--- src/rtl/mux_scan_seq.sv ---
// rtl/mux_scan_seq.sv - registered CH-to-1 mux with manual capture and ascending channel scan
module mux_scan_seq #(
    parameter int CH = 16,
    parameter int W  = 1,
    parameter int SW = $clog2(CH)
) (
    input  logic            clk,
    input  logic            rst,
    input  logic [CH*W-1:0] din,
    input  logic [SW-1:0]   sel,
    input  logic            mode,
    input  logic [CH-1:0]   en_mask,
    input  logic            start,
    output logic [W-1:0]    out_data,
    output logic [SW-1:0]   out_ch,
    output logic            out_valid,
    input  logic            out_ready,
    output logic            busy,
    output logic            done
);

    typedef enum logic [1:0] {IDLE, MAN, SCAN} state_t;

    state_t        state_q;
    logic [CH-1:0] mask_q;
    logic [SW-1:0] idx_q;
    logic [W-1:0]  out_data_q;
    logic [SW-1:0] out_ch_q;
    logic          out_valid_q;
    logic          busy_q;
    logic          done_q;

    logic          hs;
    logic          can_load;
    logic [CH-1:0] mask_next;

    // Index of the lowest set bit; zero when the mask is empty.
    function automatic logic [SW-1:0] lowest(input logic [CH-1:0] m);
        lowest = '0;
        for (int k = CH - 1; k >= 0; k--) begin
            if (m[k]) lowest = SW'(k);
        end
    endfunction

    // Channel select that yields zero for indices past the last channel.
    function automatic logic [W-1:0] pick(input logic [CH*W-1:0] d, input logic [SW-1:0] s);
        pick = '0;
        for (int k = 0; k < CH; k++) begin
            if (s == SW'(k)) pick = d[k*W +: W];
        end
    endfunction

    // mask_q holds the channels still to be loaded; the current index is cleared on each load.
    assign hs        = out_valid_q && out_ready;
    assign can_load  = (!out_valid_q || hs) && (|mask_q);
    assign mask_next = mask_q & ~(CH'(1) << idx_q);

    always_ff @(posedge clk) begin
        if (rst) begin
            state_q     <= IDLE;
            mask_q      <= '0;
            idx_q       <= '0;
            out_data_q  <= '0;
            out_ch_q    <= '0;
            out_valid_q <= 1'b0;
            busy_q      <= 1'b0;
            done_q      <= 1'b0;
        end else begin
            done_q <= 1'b0;
            case (state_q)
                IDLE: begin
                    if (start) begin
                        if (!mode) begin
                            out_data_q  <= pick(din, sel);
                            out_ch_q    <= sel;
                            out_valid_q <= 1'b1;
                            busy_q      <= 1'b1;
                            state_q     <= MAN;
                        end else if (|en_mask) begin
                            mask_q  <= en_mask;
                            idx_q   <= lowest(en_mask);
                            busy_q  <= 1'b1;
                            state_q <= SCAN;
                        end else begin
                            done_q <= 1'b1;
                        end
                    end
                end
                MAN: begin
                    if (hs) begin
                        out_valid_q <= 1'b0;
                        done_q      <= 1'b1;
                        busy_q      <= 1'b0;
                        state_q     <= IDLE;
                    end
                end
                SCAN: begin
                    if (can_load) begin
                        out_data_q  <= pick(din, idx_q);
                        out_ch_q    <= idx_q;
                        out_valid_q <= 1'b1;
                        mask_q      <= mask_next;
                        idx_q       <= lowest(mask_next);
                    end else if (hs) begin
                        out_valid_q <= 1'b0;
                        done_q      <= 1'b1;
                        busy_q      <= 1'b0;
                        state_q     <= IDLE;
                    end
                end
                default: begin
                    state_q <= IDLE;
                end
            endcase
        end
    end

    assign out_data  = out_data_q;
    assign out_ch    = out_ch_q;
    assign out_valid = out_valid_q;
    assign busy      = busy_q;
    assign done      = done_q;

endmodule

--- config.mk ---
export PLATFORM = ihp-sg13g2
export DESIGN_NAME = mux_scan_seq
export DESIGN_NICKNAME = d
export VERILOG_FILES = /design/src/rtl/mux_scan_seq.sv
export SDC_FILE = /design/constraint.sdc
export NUM_CORES = 1
export LEC_CHECK = 0
export BUFFER_PORTS_ARGS = -buffer_cell sg13g2_buf_4
export CAP_MARGIN = 20
export CORE_MARGIN = 25
export CORE_UTILIZATION = 50
export CTS_CLUSTER_SIZE = 5
export DETAILED_ROUTE_END_ITERATION = 6
export PLACE_DENSITY = 0.72
export SLEW_MARGIN = 20
export SYNTH_ARGS = -nofsm -noshare
export SYNTH_HDL_FRONTEND = slang
export SYNTH_SLANG_ARGS = --single-unit
--- constraint.sdc ---
create_clock -name clk -period 1.1 [get_ports clk]
set_input_delay 0.165 -clock clk [delete_from_list [all_inputs] [get_ports clk]]
set_output_delay 0.165 -clock clk [all_outputs]
set_load 0.01 [all_outputs]
--- ihp-sg13g2_excerpts/config.mk ---
# Excerpt of ihp-sg13g2/config.mk
# A value set with ?= is a default, which the design's own settings replace.
export DONT_USE_CELLS += \
sg13g2_lgcp_1 \
sg13g2_sighold \
sg13g2_slgcp_1 \
sg13g2_dfrbp_2
export CORE_MARGIN ?= 17.5
export PLACE_DENSITY ?= 0.65
export MIN_ROUTING_LAYER    ?= Metal2
export MAX_ROUTING_LAYER    ?= Metal5
--- ihp-sg13g2_excerpts/tech.lef ---
# Excerpt of ihp-sg13g2/lef/sg13g2_tech.lef
LAYER Metal1
  TYPE ROUTING ;
  DIRECTION HORIZONTAL ;
  PITCH 0.42 ;
  WIDTH 0.16 ;
END Metal1
LAYER Metal2
  TYPE ROUTING ;
  DIRECTION VERTICAL ;
  PITCH 0.48 ;
  WIDTH 0.20 ;
END Metal2
LAYER Metal3
  TYPE ROUTING ;
  DIRECTION HORIZONTAL ;
  PITCH 0.42 ;
  WIDTH 0.20 ;
END Metal3
LAYER Metal4
  TYPE ROUTING ;
  DIRECTION VERTICAL ;
  PITCH 0.48 ;
  WIDTH 0.20 ;
END Metal4
LAYER Metal5
  TYPE ROUTING ;
  DIRECTION HORIZONTAL ;
  PITCH 0.42 ;
  WIDTH 0.20 ;
END Metal5
# Excerpt of ihp-sg13g2/lef/sg13g2_stdcell.lef
SITE CoreSite
  CLASS CORE ;
  SIZE 0.48 BY 3.78 ;
END CoreSite
--- ihp-sg13g2_excerpts/setRC.tcl ---
# Excerpt of ihp-sg13g2/setRC.tcl
# Resistance in kohm and capacitance in pF, per um of wire. Final timing uses extracted values instead.
set_layer_rc -layer Metal2 -resistance 2.53519E-03 -capacitance 1.69121E-04
set_layer_rc -layer Metal3 -resistance 1.54329E-03 -capacitance 1.82832E-04
set_layer_rc -layer Metal4 -resistance 6.31424E-04 -capacitance 1.66454E-04
set_layer_rc -layer Metal5 -resistance 6.84051E-04 -capacitance 8.57431E-05
set_wire_rc -signal -resistance 2.07259E-03 -capacitance 1.73072E-04
set_wire_rc -clock -resistance 2.48603E-03 -capacitance 1.44812E-04
--- ihp-sg13g2_excerpts/cells.lib ---
/* An excerpt, not the whole library; the values are those that the flow read. Cells: for some kinds
   of gate, the type with the most instances after synthesis of run 1. Some cells of the worst setup
   path after layout of run 1 are included. Some of that path's arcs have their delay table, with
   only the index points near the path's slews and loads. Where several tables fit an arc's edges,
   the slowest sets its delay; tables that set no delay on this path are left out. Everything else
   is left out. */
/* ihp-sg13g2/lib/sg13g2_stdcell_typ_1p20V_25C.lib */
library (sg13g2_stdcell_typ_1p20V_25C) {
  delay_model : table_lookup;
  capacitive_load_unit (1,pf);
  leakage_power_unit : "1pW";
  time_unit : "1ns";
  voltage_unit : "1V";
  nom_temperature : 25;
  nom_voltage : 1.2;
  operating_conditions (sg13g2_stdcell_typ_1p20V_25C) {
    process : 1;
    temperature : 25;
    voltage : 1.2;
  }
  lu_table_template (TIMING_DELAY_7x7ds1) {
    variable_1 : input_net_transition;
    variable_2 : total_output_net_capacitance;
  }
  cell (sg13g2_a21o_1) {
    area : 12.7008;
    pin (X) {
      direction : "output";
      function : "((A1*A2)+B1)";
      max_capacitance : 0.3;
      timing () {
        related_pin : "B1";
        timing_sense : positive_unate;
        timing_type : combinational;
        when : "(A1 * !A2)";
        cell_rise (TIMING_DELAY_7x7ds1) {
          index_1 ("0.0186, 0.0966, 0.174");
          index_2 ("0.001, 0.0234");
          values ( \
            "0.0528939, 0.119182", \
            "0.0869486, 0.154797", \
            "0.1082, 0.178382" \
          );
        }
      }
    }
    pin (A1) {
      direction : "input";
      capacitance : 0.00271758;
      rise_capacitance : 0.00270998;
      fall_capacitance : 0.00272519;
    }
    pin (A2) {
      direction : "input";
      capacitance : 0.00280734;
      rise_capacitance : 0.00285139;
      fall_capacitance : 0.00276328;
    }
    pin (B1) {
      direction : "input";
      capacitance : 0.00263163;
      rise_capacitance : 0.00269596;
      fall_capacitance : 0.00256731;
    }
  }
  cell (sg13g2_a21oi_1) {
    area : 9.072;
    cell_leakage_power : 114.477;
    pin (Y) {
      direction : "output";
      function : "!((A1*A2)+B1)";
      max_capacitance : 0.3;
    }
    pin (A1) {
      direction : "input";
      capacitance : 0.00301392;
      rise_capacitance : 0.00298592;
      fall_capacitance : 0.00304192;
    }
    pin (A2) {
      direction : "input";
      capacitance : 0.00304949;
      rise_capacitance : 0.00309582;
      fall_capacitance : 0.00300316;
    }
    pin (B1) {
      direction : "input";
      capacitance : 0.00287829;
      rise_capacitance : 0.0029488;
      fall_capacitance : 0.00280779;
    }
  }
  cell (sg13g2_buf_8) {
    area : 23.5872;
    pin (X) {
      direction : "output";
      function : "A";
      max_capacitance : 2.4;
      timing () {
        related_pin : "A";
        timing_sense : positive_unate;
        timing_type : combinational;
        cell_rise (TIMING_DELAY_7x7ds1) {
          index_1 ("0.0966, 0.174, 0.3294");
          index_2 ("0.001, 0.1872");
          values ( \
            "0.0936785, 0.167695", \
            "0.118276, 0.194256", \
            "0.153844, 0.234287" \
          );
        }
      }
    }
    pin (A) {
      direction : "input";
      capacitance : 0.00856578;
      rise_capacitance : 0.00870885;
      fall_capacitance : 0.00842272;
    }
  }
  cell (sg13g2_dfrbpq_1) {
    area : 48.9888;
    cell_leakage_power : 510.516;
    pin (Q) {
      direction : "output";
      function : "IQ";
      max_capacitance : 0.3;
      timing () {
        related_pin : "CLK";
        timing_sense : non_unate;
        timing_type : rising_edge;
        cell_fall (TIMING_DELAY_7x7ds1) {
          index_1 ("0.0186, 0.0966");
          index_2 ("0.001, 0.0234");
          values ( \
            "0.154285, 0.209118", \
            "0.191894, 0.246853" \
          );
        }
      }
    }
    pin (CLK) {
      direction : "input";
      capacitance : 0.00276968;
      rise_capacitance : 0.00296935;
      fall_capacitance : 0.00253673;
    }
    pin (D) {
      direction : "input";
      capacitance : 0.00141962;
      rise_capacitance : 0.00140953;
      fall_capacitance : 0.00142972;
    }
    pin (RESET_B) {
      direction : "input";
      capacitance : 0.00508666;
      rise_capacitance : 0.00509659;
      fall_capacitance : 0.00507838;
    }
    ff (IQ,IQN) {
      clear : "RESET_B'";
      clocked_on : "CLK";
      next_state : "D";
    }
  }
  cell (sg13g2_nand2_1) {
    area : 7.2576;
    cell_leakage_power : 81.2456;
    pin (Y) {
      direction : "output";
      function : "!(A*B)";
      max_capacitance : 0.3;
    }
    pin (A) {
      direction : "input";
      capacitance : 0.00288593;
      rise_capacitance : 0.00292764;
      fall_capacitance : 0.00284422;
    }
    pin (B) {
      direction : "input";
      capacitance : 0.00297812;
      rise_capacitance : 0.00309603;
      fall_capacitance : 0.0028602;
    }
  }
  cell (sg13g2_nand4_1) {
    area : 10.8864;
    pin (Y) {
      direction : "output";
      function : "!(A*B*C*D)";
      max_capacitance : 0.3;
      timing () {
        related_pin : "B";
        timing_sense : negative_unate;
        timing_type : combinational;
        cell_fall (TIMING_DELAY_7x7ds1) {
          index_1 ("0.0966, 0.174");
          index_2 ("0.001, 0.0234");
          values ( \
            "0.0971045, 0.281225", \
            "0.115536, 0.311595" \
          );
        }
      }
    }
    pin (A) {
      direction : "input";
      capacitance : 0.00287103;
      rise_capacitance : 0.00290247;
      fall_capacitance : 0.00283958;
    }
    pin (B) {
      direction : "input";
      capacitance : 0.00301034;
      rise_capacitance : 0.00310698;
      fall_capacitance : 0.00291369;
    }
    pin (C) {
      direction : "input";
      capacitance : 0.00302907;
      rise_capacitance : 0.00313842;
      fall_capacitance : 0.00291972;
    }
    pin (D) {
      direction : "input";
      capacitance : 0.00299934;
      rise_capacitance : 0.00312127;
      fall_capacitance : 0.00287742;
    }
  }
  cell (sg13g2_nor4_1) {
    area : 10.8864;
    pin (Y) {
      direction : "output";
      function : "!(A+B+C+D)";
      max_capacitance : 0.3;
      timing () {
        related_pin : "A";
        timing_sense : negative_unate;
        timing_type : combinational;
        cell_rise (TIMING_DELAY_7x7ds1) {
          index_1 ("0.0186, 0.0966");
          index_2 ("0.001, 0.0234, 0.039");
          values ( \
            "0.11587, 0.382602, 0.56597", \
            "0.141161, 0.408673, 0.592505" \
          );
        }
      }
    }
    pin (A) {
      direction : "input";
      capacitance : 0.00298675;
      rise_capacitance : 0.0029524;
      fall_capacitance : 0.00302109;
    }
    pin (B) {
      direction : "input";
      capacitance : 0.003003;
      rise_capacitance : 0.00299387;
      fall_capacitance : 0.00301212;
    }
    pin (C) {
      direction : "input";
      capacitance : 0.00297233;
      rise_capacitance : 0.00298617;
      fall_capacitance : 0.00295848;
    }
    pin (D) {
      direction : "input";
      capacitance : 0.00283259;
      rise_capacitance : 0.00292446;
      fall_capacitance : 0.00274073;
    }
  }
  cell (sg13g2_o21ai_1) {
    area : 9.072;
    cell_leakage_power : 126.64;
    pin (Y) {
      direction : "output";
      function : "!((A1+A2)*B1)";
      max_capacitance : 0.3;
    }
    pin (A1) {
      direction : "input";
      capacitance : 0.00337155;
      rise_capacitance : 0.00346418;
      fall_capacitance : 0.00327892;
    }
    pin (A2) {
      direction : "input";
      capacitance : 0.0033406;
      rise_capacitance : 0.00352754;
      fall_capacitance : 0.00315366;
    }
    pin (B1) {
      direction : "input";
      capacitance : 0.00320963;
      rise_capacitance : 0.00329962;
      fall_capacitance : 0.00311964;
    }
  }
}
# Yosys cells after proc, flatten, opt, wreduce, memory -nomap -nowiden
# Index checks and enable logic that the tools add are counted.
[word_totals]
ff_bits = 30
latchBits = 0
ram_bits = 0
mem_bits_ro = 0
input_bits = 41
out_inout_bits = 8
wordCells = 171
n_memories = 0
[op_classes]
addsub = 0
n_mul = 0
div = 0
magnitude_cmp = 0
n_eq_ne = 39
n_shift = 1
mux = 105
bitwise_logic = 2
reduce_logical = 16
[ops]
columns = ["operator", "n"]
rows = [
  ["$mux W4", 39],
  ["$eq A4 B4 Y1 const B", 16],
  ["$mux W16", 4],
  ["$mux W1", 49],
  ["$eq A4 B3 Y1 const B", 8],
  ["$pmux W16 S2", 1],
  ["$reduce_or A16 Y1", 2],
  ["$and A16 B16 Y16", 1],
  ["$eq A4 B2 Y1 const B", 4],
  ["$not A16 Y16", 1],
  ["$pmux W4 S2", 2],
  ["$shl A1 B4 Y16 const A", 1],
  ["$ne A2 B2 Y1 const B", 6],
  ["$mux W2", 5],
  ["$pmux W1 S3", 3],
  ["$eq A4 B1 Y1 const B", 2],
  ["$logic_not A4 Y1", 2],
  ["$reduce_and A4 Y1", 2],
  ["$pmux W2 S3", 1],
  ["$reduce_and A3 Y1", 2],
  ["$reduce_and A5 Y1", 1],
  ["$ne A3 B3 Y1 const B", 1],
  ["$reduce_bool A3 Y1", 1],
  ["$eq A2 B1 Y1 const B", 1],
  ["7 further kinds", 8],
]

# Logic depth before layout (Yosys ltp)
# Gate-level depths: netlist of run 1.
[logic_depth]
depth_word = 21
ltp_mapped = 8
mapped_depth_nobuf = 6

# Least setup slack after synthesis of run 1
# No wires, ideal clock.
[synth_timing]
path_kind = "reg-to-reg"
from = "register mask_q[6]"
to = "register idx_q[3]"
setup_time_ps = 138
t_arrival_ps = 1012
required_time_ps = 962
setup_slack_ps = -50
path_stages_with_launch = 7
n_path_buf = 1
period_less_slack_ps = 1150
cell_sequence = "dfrbpq_1 -> nor4_1 -> nand4_1 -> a22oi_1 -> buf_4 -> nor2b_2 -> a221oi_1"
[synth_between]
elab_chain_len = 10
word_cells_on_any_way = 14
classes_between = "eq/ne: 1; mux: 9; bitwise: 1; reduce/logical: 3"
[synth_rtl]
columns = ["element", "line_no", "text"]
rows = [
  ["from (decl)", "25", "logic [CH-1:0] mask_q;"],
  ["from (signal assigned)", "80", "mask_q <= en_mask;"],
  ["from (signal assigned)", "102", "mask_q <= mask_next;"],
  ["$and A16 B16 Y16", "56", "assign mask_next = mask_q & ~(CH'(1) << idx_q);"],
  ["$mux W4 (7 in a row)", "41", "if (m[k]) lowest = SW'(k);"],
  ["$mux W4", "98", "if (can_load) begin"],
  ["$pmux W4 S2", "70", "case (state_q)"],
  ["to (signal assigned)", "81", "idx_q <= lowest(en_mask);"],
  ["to (signal assigned)", "103", "idx_q <= lowest(mask_next);"],
  ["to (decl)", "26", "logic [SW-1:0] idx_q;"],
]
# Several ways; a longest one is shown, not always the timed one. The select of a mux whose other input is x is not followed.
# A chain may end at the register's enable or synchronous reset.

# Worst setup path after layout of run 1
[layout_timing]
from = "register mask_q[13]"
to = "register mask_q[15]"
[layout_between]
elab_chain_len = 4
[layout_rtl]
columns = ["element", "line_no", "text"]
rows = [
  ["$reduce_or A16 Y1", "55", "assign can_load = (!out_valid_q || hs) && (|mask_q);"],
  ["$logic_and A1 B1 Y1", "55", ""],
  ["$ne A2 B2 Y1 (no source line)", "-", ""],
  ["$reduce_and A5 Y1 (no source line)", "-", ""],
]
# No other way between the ends.

# Cells and area after synthesis of run 1, for the excerpt's cell types
[synth_cell_usage]
columns = ["cell", "n", "area_um2"]
rows = [
  ["a21oi_1", 46, 417.3],
  ["nand2_1", 46, 333.8],
  ["o21ai_1", 40, 362.9],
  ["dfrbpq_1", 30, 1469.7],
  ["nand4_1", 15, 163.3],
  ["a21o_1", 10, 127.0],
  ["nor4_1", 8, 87.1],
  ["buf_8", 6, 141.5],
  ["types not in the excerpt (25)", 180, 1881.3],
  ["total", 381, 4983.9],
]

# Slew, load and delay along the final worst setup path of run 1
# With extracted wires. A load is pins plus wire; the timer also models wire resistance, so a delay can differ from the table's value at that load.
[layout_launch]
path_kind = "reg-to-reg"
launch_clock_arrival_ns = 0.2224
[layout_path_arcs]
columns = ["cell", "pins", "edges", "input_wire_delay_ns", "input_slew_ns", "load_cap_pF", "arc_delay_ns"]
rows = [
  ["dfrbpq_1", "CLK to Q", "rise to fall", 0.0000, 0.0412, 0.0127, 0.1939],
  ["nor4_1", "A to Y", "fall to rise", 0.0002, 0.0474, 0.0050, 0.1725],
  ["nand4_1", "B to Y", "rise to fall", 0.0000, 0.1435, 0.0076, 0.1645],
  ["a22oi_1", "B2 to Y", "fall to rise", 0.0001, 0.1325, 0.0125, 0.1604],
  ["buf_8", "A to X", "rise to rise", 0.0001, 0.1421, 0.0567, 0.1303],
  ["buf_1", "A to X", "rise to rise", 0.0009, 0.0445, 0.0047, 0.0716],
  ["a21o_1", "B1 to X", "rise to rise", 0.0000, 0.0295, 0.0114, 0.0885],
  ["a22oi_1", "B1 to Y", "rise to fall", 0.0002, 0.0594, 0.0035, 0.0637],
  ["nor2_1", "B to Y", "fall to rise", 0.0000, 0.0644, 0.0030, 0.0616],
]
[layout_path_end]
t_arrival_ns = 1.3309
required_time_ns = 1.1978
setup_slack_ns = -0.1330

==> results of run 1 <==
## worst register-to-register path, stage delays in order (launching register included)
cell,delay [ps]
dfrbpq_1,190
nor4_1,170
nand4_1,160
a22oi_1,160
buf_8,130
buf_1,70
a21o_1,90
a22oi_1,60
nor2_1,60
## timing repair
item	CTS	global route
endpoints found under the setup margin	29	29
hold buffers	0	0
setup buffers	9	5
resized for setup	19	4
pin swaps	21	13
## cell families (layout without fill, tap and decap cells)
kind of cell / after synthesis / in the layout
AND/OR/NAND/NOR: 184 / 184
AO/OA/AOI/OAI: 117 / 117
flip-flops: 30 / 30
buffers and inverters: 38 / 226
other: 1 / 30
multiplexers: 11 / 11
## flip-flops by register name (all words and copies together) (netlist names)
signal / flops
busy: 1
done: 1
idx_q: 4
mask_q: 16
out_ch: 4
out_data: 1
out_valid: 1
state_q: 2
## per-stage QoR
| step | hold WS, ps | utilization (%) | setup slack (ps) |
|---|---|---|---|
| detailed placement | 299 | 69.3 | -260 |
| finish | 96.3 | 73.6 | -133 |
| global placement | 293 | 69.3 | -167 |
| floorplan | 271 | - | -8.99 |
| CTS | 91.1 | 73.1 | -133 |
| global route | 82.8 | 73.6 | -236 |
## power groups by stage
stage               combinational, mW  sequential (mW)  clock, mW
finish                           2.13             1.78      0.645
detailed placement               1.93             1.79          0
global route                     2.33             1.80      0.716
global placement                 1.90             1.79          0
CTS                              2.09             1.78      0.657
floorplan                        1.19             1.78          0
## worst max-delay path by stage
stage	from	end	slack, ps	cells after the start
after global routing	idx_q[0]	idx_q[3]	-240	8
after detailed placement	en_mask[12]	idx_q[3]	-260	8
after floorplan	state_q[1]	idx_q[0]	-9	8
after global placement	en_mask[12]	idx_q[3]	-170	8
after CTS	mask_q[14]	mask_q[15]	-130	8
final	mask_q[13]	mask_q[15]	-130	8
## layer usage
metal | routed length, um | part of all wire, % | GRT usage (%)
Metal3 | 6080 | 45 | 13.1
Metal4 | 1040 | 7.6 | 0.837
Metal5 | 0 | 0 | 0
Metal2 | 6470 | 48 | 21.1
## area by class of cell
type,instances,area [sq um]
Clock inverter,2,10.9
Clock buffer,14,167
Inverter,13,72.6
Sequential cell,30,1480
Tie cell,30,218
Timing Repair Buffer,197,2060
Multi-Input combinational cell,312,3170
Fill cell,494,2580
## cells in the final DEF, fill, tap and decap left out, types with 13 or more instances in the layout
| cell type | netlist | final |
|---|---|---|
| buf_1 | 12 | 130 |
| buf_4 | 5 | 60 |
| a21oi_1 | 46 | 45 |
| nand2_1 | 46 | 43 |
| o21ai_1 | 40 | 40 |
| tiehi | 1 | 30 |
| nand2b_1 | 27 | 27 |
| dfrbpq_1 | 30 | 22 |
| nor2_1 | 18 | 17 |
| nand3_1 | 16 | 16 |
| nand4_1 | 15 | 15 |
| inv_1 | 12 | 14 |
| a221oi_1 | 13 | 13 |
| buf_8 | 6 | 13 |
==> results.json, run 1 <==
{
  "status": "finished, violations left",
  "violations": "setup timing",
  "die_area_sq_mm": 0.0225,
  "whs_path_depth": 2,
  "grtUsageTotal_pct": 8.52,
  "grt_max_degree": 9,
  "finalCritPeriodShare_pct": 112,
  "worstPathArrival_ps": 1330,
  "cts_tree": "done",
  "drtAntennaViolNets": 0,
  "dpl_cell_area_sq_mm": 0.00677,
  "ys_top_cells_by_area": "dfrbpq_1 29%, a21oi_1 8.4%, o21ai_1 7.3%, nand2_1 6.7%, nand2b_1 4.9%",
  "worst_pin_slew_ps": 231,
  "fin_nets": 634,
  "fin_crit_ps": 1230,
  "end_kind": "register",
  "grt_pass1_vias": 3463,
  "placedCellCount": 569,
  "crit_path_start_kind": "register",
  "grt_setup_unrepaired": "true",
  "ys_seq_elements": 30,
  "syn-cell-area_sq_mm": 0.00498,
  "p_clk_share_pct": 14.1,
  "power_frac_seq_pct": 39.1,
  "worstPathRequired_ps": 1200,
  "p_leak_nw": 205,
  "hold_violations": 0,
  "critPathKind": "register to register",
  "num_tap_cells": 0,
  "fin_ws_ps": -133,
  "min_path_type": "input pin to register",
  "fmax_ghz": 0.811,
  "powerDensity_mw_per_mm2": 634,
  "start_util_pct": 51.0,
  "drtPass1Iterations": 4,
  "r2r_end": "mask_q[15]",
  "slew_headroom_pct": 90.8,
  "final_area_sq_mm": 0.00719,
  "min_from": "rst",
  "yosysUniqueCellTypes": 33,
  "final_cells": 598,
  "total_power_mw": 4.56,
  "path_delay_family": "simple AND/OR/NAND/NOR gates",
  "fp.dieW_um": 150,
  "dp_hpwl_um": 11200,
  "antenna_cells": 0,
  "synth-main-ff-cell": "dfrbpq_1",
  "syn_avg_cell_area_sq_um": 13.1,
  "gp_congestion": 0.571,
  "min_to": "done",
  "dr_total_vias": 3494,
  "path_cells": "nor4_1 -> nand4_1 -> a22oi_1 -> buf_8 -> buf_1 -> a21o_1 -> a22oi_1 -> nor2_1",
  "root_buffer": "buf_4",
  "clkTransAtPathRegs_ps": 40,
  "rows": 26,
  "maxCapViolations": 0,
  "placeableCoreArea_sq_mm": 0.00977,
  "synth_comb_area_leader": "simple AND/OR/NAND/NOR gates",
  "synth_compound_area_share_pct": 23.8,
  "drt-initial-drc-count": 266,
  "ys_seq_area_share_pct": 29.5,
  "cts_buffers": 9,
  "syn_to_final_growth_pct": 44.2,
  "rr_worst_depth": 8,
  "power_switching_share_pct": 31.1,
  "io_buffers": 48,
  "die-height_um": 150,
  "combPwrFrac_pct": 46.7,
  "fin_skew_ps": 4.32,
  "tns_ps": -2100,
  "r2r_start": "mask_q[13]",
  "cp_slowest_cell": "dfrbpq_1",
  "vias_per_cell": 5.84,
  "numClockSinks": 30,
  "wl_per_cell_um": 22.7,
  "synth.area.mux_share_pct": 4.81,
  "critPathMaxFanout": 8,
  "synth_simple_gate_area_share_pct": 33.9,
  "maxSlewViolCount": 0,
  "cp_num_buf_inv": 2,
  "setup_violations": 27,
  "internal-power_mw": 3.14,
  "cts_buffer_depth": 2,
  "yosysWarningCount": 1,
  "pin_count": 49,
  "overflow": 0,
  "cts_max_level": 3,
  "antenna_found_initial": 0,
  "path_common_cell": "a22oi_1",
  "r2r_slack_ps": -130,
  "yosysTopAreaCell": "dfrbpq_1",
  "clk_latency_ps": 220,
  "route.detailed.drc": 0,
  "wl_um": 13600,
  "fanout_violations": 0,
  "grt_first_pass_wirelength_um": 21300,
  "syn_inst": 381,
  "ir_drop_mv": 11.0,
  "synth_top_area_share_pct": 29.5,
  "layout-drive-gt1-share_pct": 18.6,
  "power.switching_mw": 1.42,
  "synth_xor_area_share_pct": 0,
  "slowest_delay_ps": 190,
  "synthTopCellsByCount": "46 x a21oi_1, 46 x nand2_1, 40 x o21ai_1, 30 x dfrbpq_1, 27 x nand2b_1"
}
Note: power is estimated with default switching activity, not from simulation.
==> inputs of run 2 (changes only) <==
--- a/config.mk
+++ b/config.mk
@@ -11,7 +11,8 @@
 export CORE_UTILIZATION = 50
 export CTS_CLUSTER_SIZE = 5
 export DETAILED_ROUTE_END_ITERATION = 6
-export PLACE_DENSITY = 0.72
+export HOLD_SLACK_MARGIN = 0.12
+export PLACE_DENSITY = 0.69
 export SLEW_MARGIN = 20
 export SYNTH_ARGS = -nofsm -noshare
 export SYNTH_HDL_FRONTEND = slang
==> constraint.sdc (replaced) <==
create_clock -name clk -period 1.15 [get_ports clk]
set_input_delay 0.1725 -clock clk [delete_from_list [all_inputs] [get_ports clk]]
set_output_delay 0.1725 -clock clk [all_outputs]
set_load 0.01 [all_outputs]
==> run 2 against run 1 <==
Compared with the run above: the flow still finishes with violations (setup timing); clock-buffer cell count is 5 lower; register-to-register slack worse by 40 ps; sequential share of layout area is 0.32 points lower; highest routed layer is now Metal5; clock skew is 5.4 ps higher; largest cell class unchanged; power is 3.3% lower; non-clock buffer count is 18 higher; worst hold slack better by 55 ps; worst setup slack worse by 40 ps; utilization is 0.87 points higher; combinational power hardly changed; sequential cell count stayed put; fmax is 6.8% lower.
==> results.json, run 2 (synthesis gave the netlist of run 1 again) <==
{
  "status": "finished, violations left",
  "violations": "setup timing",
  "gp_congestion": 0.564,
  "r2r_end": "idx_q[3]",
  "slew_headroom_pct": 91.1,
  "finalCritPeriodShare_pct": 115,
  "final_area_sq_mm": 0.00727,
  "cp_slowest_cell": "dfrbpq_2",
  "fin_nets": 652,
  "maxCapViolations": 0,
  "fanout_violations": 0,
  "num_tap_cells": 0,
  "drt-initial-drc-count": 286,
  "vias_per_cell": 5.87,
  "layout-drive-gt1-share_pct": 19.3,
  "whs_ps": 152,
  "die-height_um": 150,
  "grt_max_degree": 9,
  "numClockSinks": 30,
  "cts_buffers": 9,
  "min_to": "done",
  "total_power_mw": 4.41,
  "antenna_cells": 0,
  "fmax_ghz": 0.756,
  "fin_skew_ps": 9.73,
  "whs_path_depth": 3,
  "max_flop_register": "mask_q",
  "dp_hpwl_um": 11300,
  "powerDensity_mw_per_mm2": 606,
  "grt_setup_unrepaired": "true",
  "antenna_found_initial": 0,
  "end_kind": "register",
  "min_from": "mode",
  "drtAntennaViolNets": 0,
  "clk_latency_ps": 220,
  "dpl_cell_area_sq_mm": 0.00668,
  "cp_num_buf_inv": 2,
  "critPathKind": "register to register",
  "route.detailed.drc": 0,
  "grt_pass1_vias": 3573,
  "crit_path_start_kind": "register",
  "rows": 26,
  "ir_drop_mv": 5.19,
  "min_path_type": "input pin to register",
  "fin_ws_ps": -173,
  "clkTransAtPathRegs_ps": 50,
  "worstPathArrival_ps": 1370,
  "cp-startpoint": "idx_q[0]",
  "drtPass1Iterations": 4,
  "root_buffer": "buf_4",
  "final_cells": 611,
  "syn_to_final_growth_pct": 45.9,
  "grt_first_pass_wirelength_um": 21700,
  "path_delay_family": "compound AO/OA/AOI/OAI gates",
  "p_leak_nw": 200,
  "cts_tree": "done",
  "wl_um": 13800,
  "placedCellCount": 572,
  "r2r_slack_ps": -170,
  "worstPathRequired_ps": 1200,
  "final_cell_mix": "134 x buf_1, 60 x buf_4, 43 x nand2_1",
  "cts_buffer_depth": 2,
  "rr_worst_depth": 7,
  "pin_count": 49,
  "worst_pin_slew_ps": 224,
  "nFillCells": 491,
  "die_area_sq_mm": 0.0225,
  "layout_commonest_cell": "buf_1",
  "grtUsageTotal_pct": 8.60,
  "setup_violations": 27,
  "cts_max_level": 3,
  "dr_total_vias": 3588,
  "start_util_pct": 51.0,
  "io_buffers": 48,
  "critPathMaxFanout": 5,
  "path_cells": "buf_8 -> nand2b_1 -> nand4_1 -> a221oi_1 -> buf_2 -> nand3_1 -> a221oi_1",
  "hold_violations": 0,
  "placeableCoreArea_sq_mm": 0.00977,
  "r2r_start": "idx_q[0]",
  "slowest_delay_ps": 230,
  "fin_crit_ps": 1320,
  "largest_reg_flops": 16,
  "wl_per_cell_um": 22.6,
  "path_common_cell": "a221oi_1",
  "fp.dieW_um": 150,
  "overflow": 0,
  "maxSlewViolCount": 0
}
## run 2: how the worst max path moves through the flow
stage | to | slack [ps] | cells past startpoint
after floorplan | idx_q[3] | 10 | 6
after global placement | mask_q[11] | -180 | 9
after detailed placement | mask_q[7] | -260 | 8
after CTS | mask_q[15] | -130 | 9
after global routing | mask_q[15] | -240 | 9
final | idx_q[3] | -170 | 7
## run 2: cell type report
cell class | count | area [sq um] | share of cell area, %
multi-input cells | 312 | 3200 | 44.0
repair buffers | 215 | 2170 | 29.8
flip-flops and latches | 30 | 1480 | 20.3
tie cells | 30 | 218 | 2.99
clock buffers | 9 | 131 | 1.80
inverters | 13 | 72.6 | 0.998
clock inverters | 2 | 10.9 | 0.150
## run 2: timing repair
action / in CTS / in global routing
resized for setup: 33 / 12
setup buffers: 25 / 7
endpoints found under the setup margin: 29 / 29
hold endpoints to repair: 3 / 0
pin swaps: 39 / 16
hold buffers: 1 / 0
## run 2: where the power goes
part / internal, mW / switching, mW
logic: 1.09 / 1.04
clock network: 0.291 / 0.273
registers: 1.62 / 0.0887
## run 2: stage by stage
| stage | setup TNS [ps] | setup slack (ps) | utilization [%] |
|---|---|---|---|
| final | -1830 | -173 | 74.5 |
| after global routing | -5180 | -237 | 74.5 |
| after floorplan | 0 | 12.8 | - |
| after global placement | -3620 | -179 | 68.4 |
| after CTS | -2170 | -131 | 73.9 |
| after detailed placement | -4480 | -255 | 68.4 |
## run 2: worst min-delay path: cells and delay by family
| family | cells | cell delay (ps) |
|---|---|---|
| buf+inv | 1 | 60 |
| compound gates | 1 | 60 |
| simple gates | 1 | 40 |
## run 2: per-layer routing
| layer | up-vias | track usage [%] | part of all wire (%) | wire, um |
|---|---|---|---|---|
| Metal5 | - | 0 | 0.12 | 16 |
| Metal4 | 7 | 0.523 | 5.7 | 789 |
| Metal3 | 137 | 13.5 | 45 | 6230 |
| Metal2 | 1612 | 21.4 | 49 | 6760 |
| Metal1 | 1832 | - | - | - |
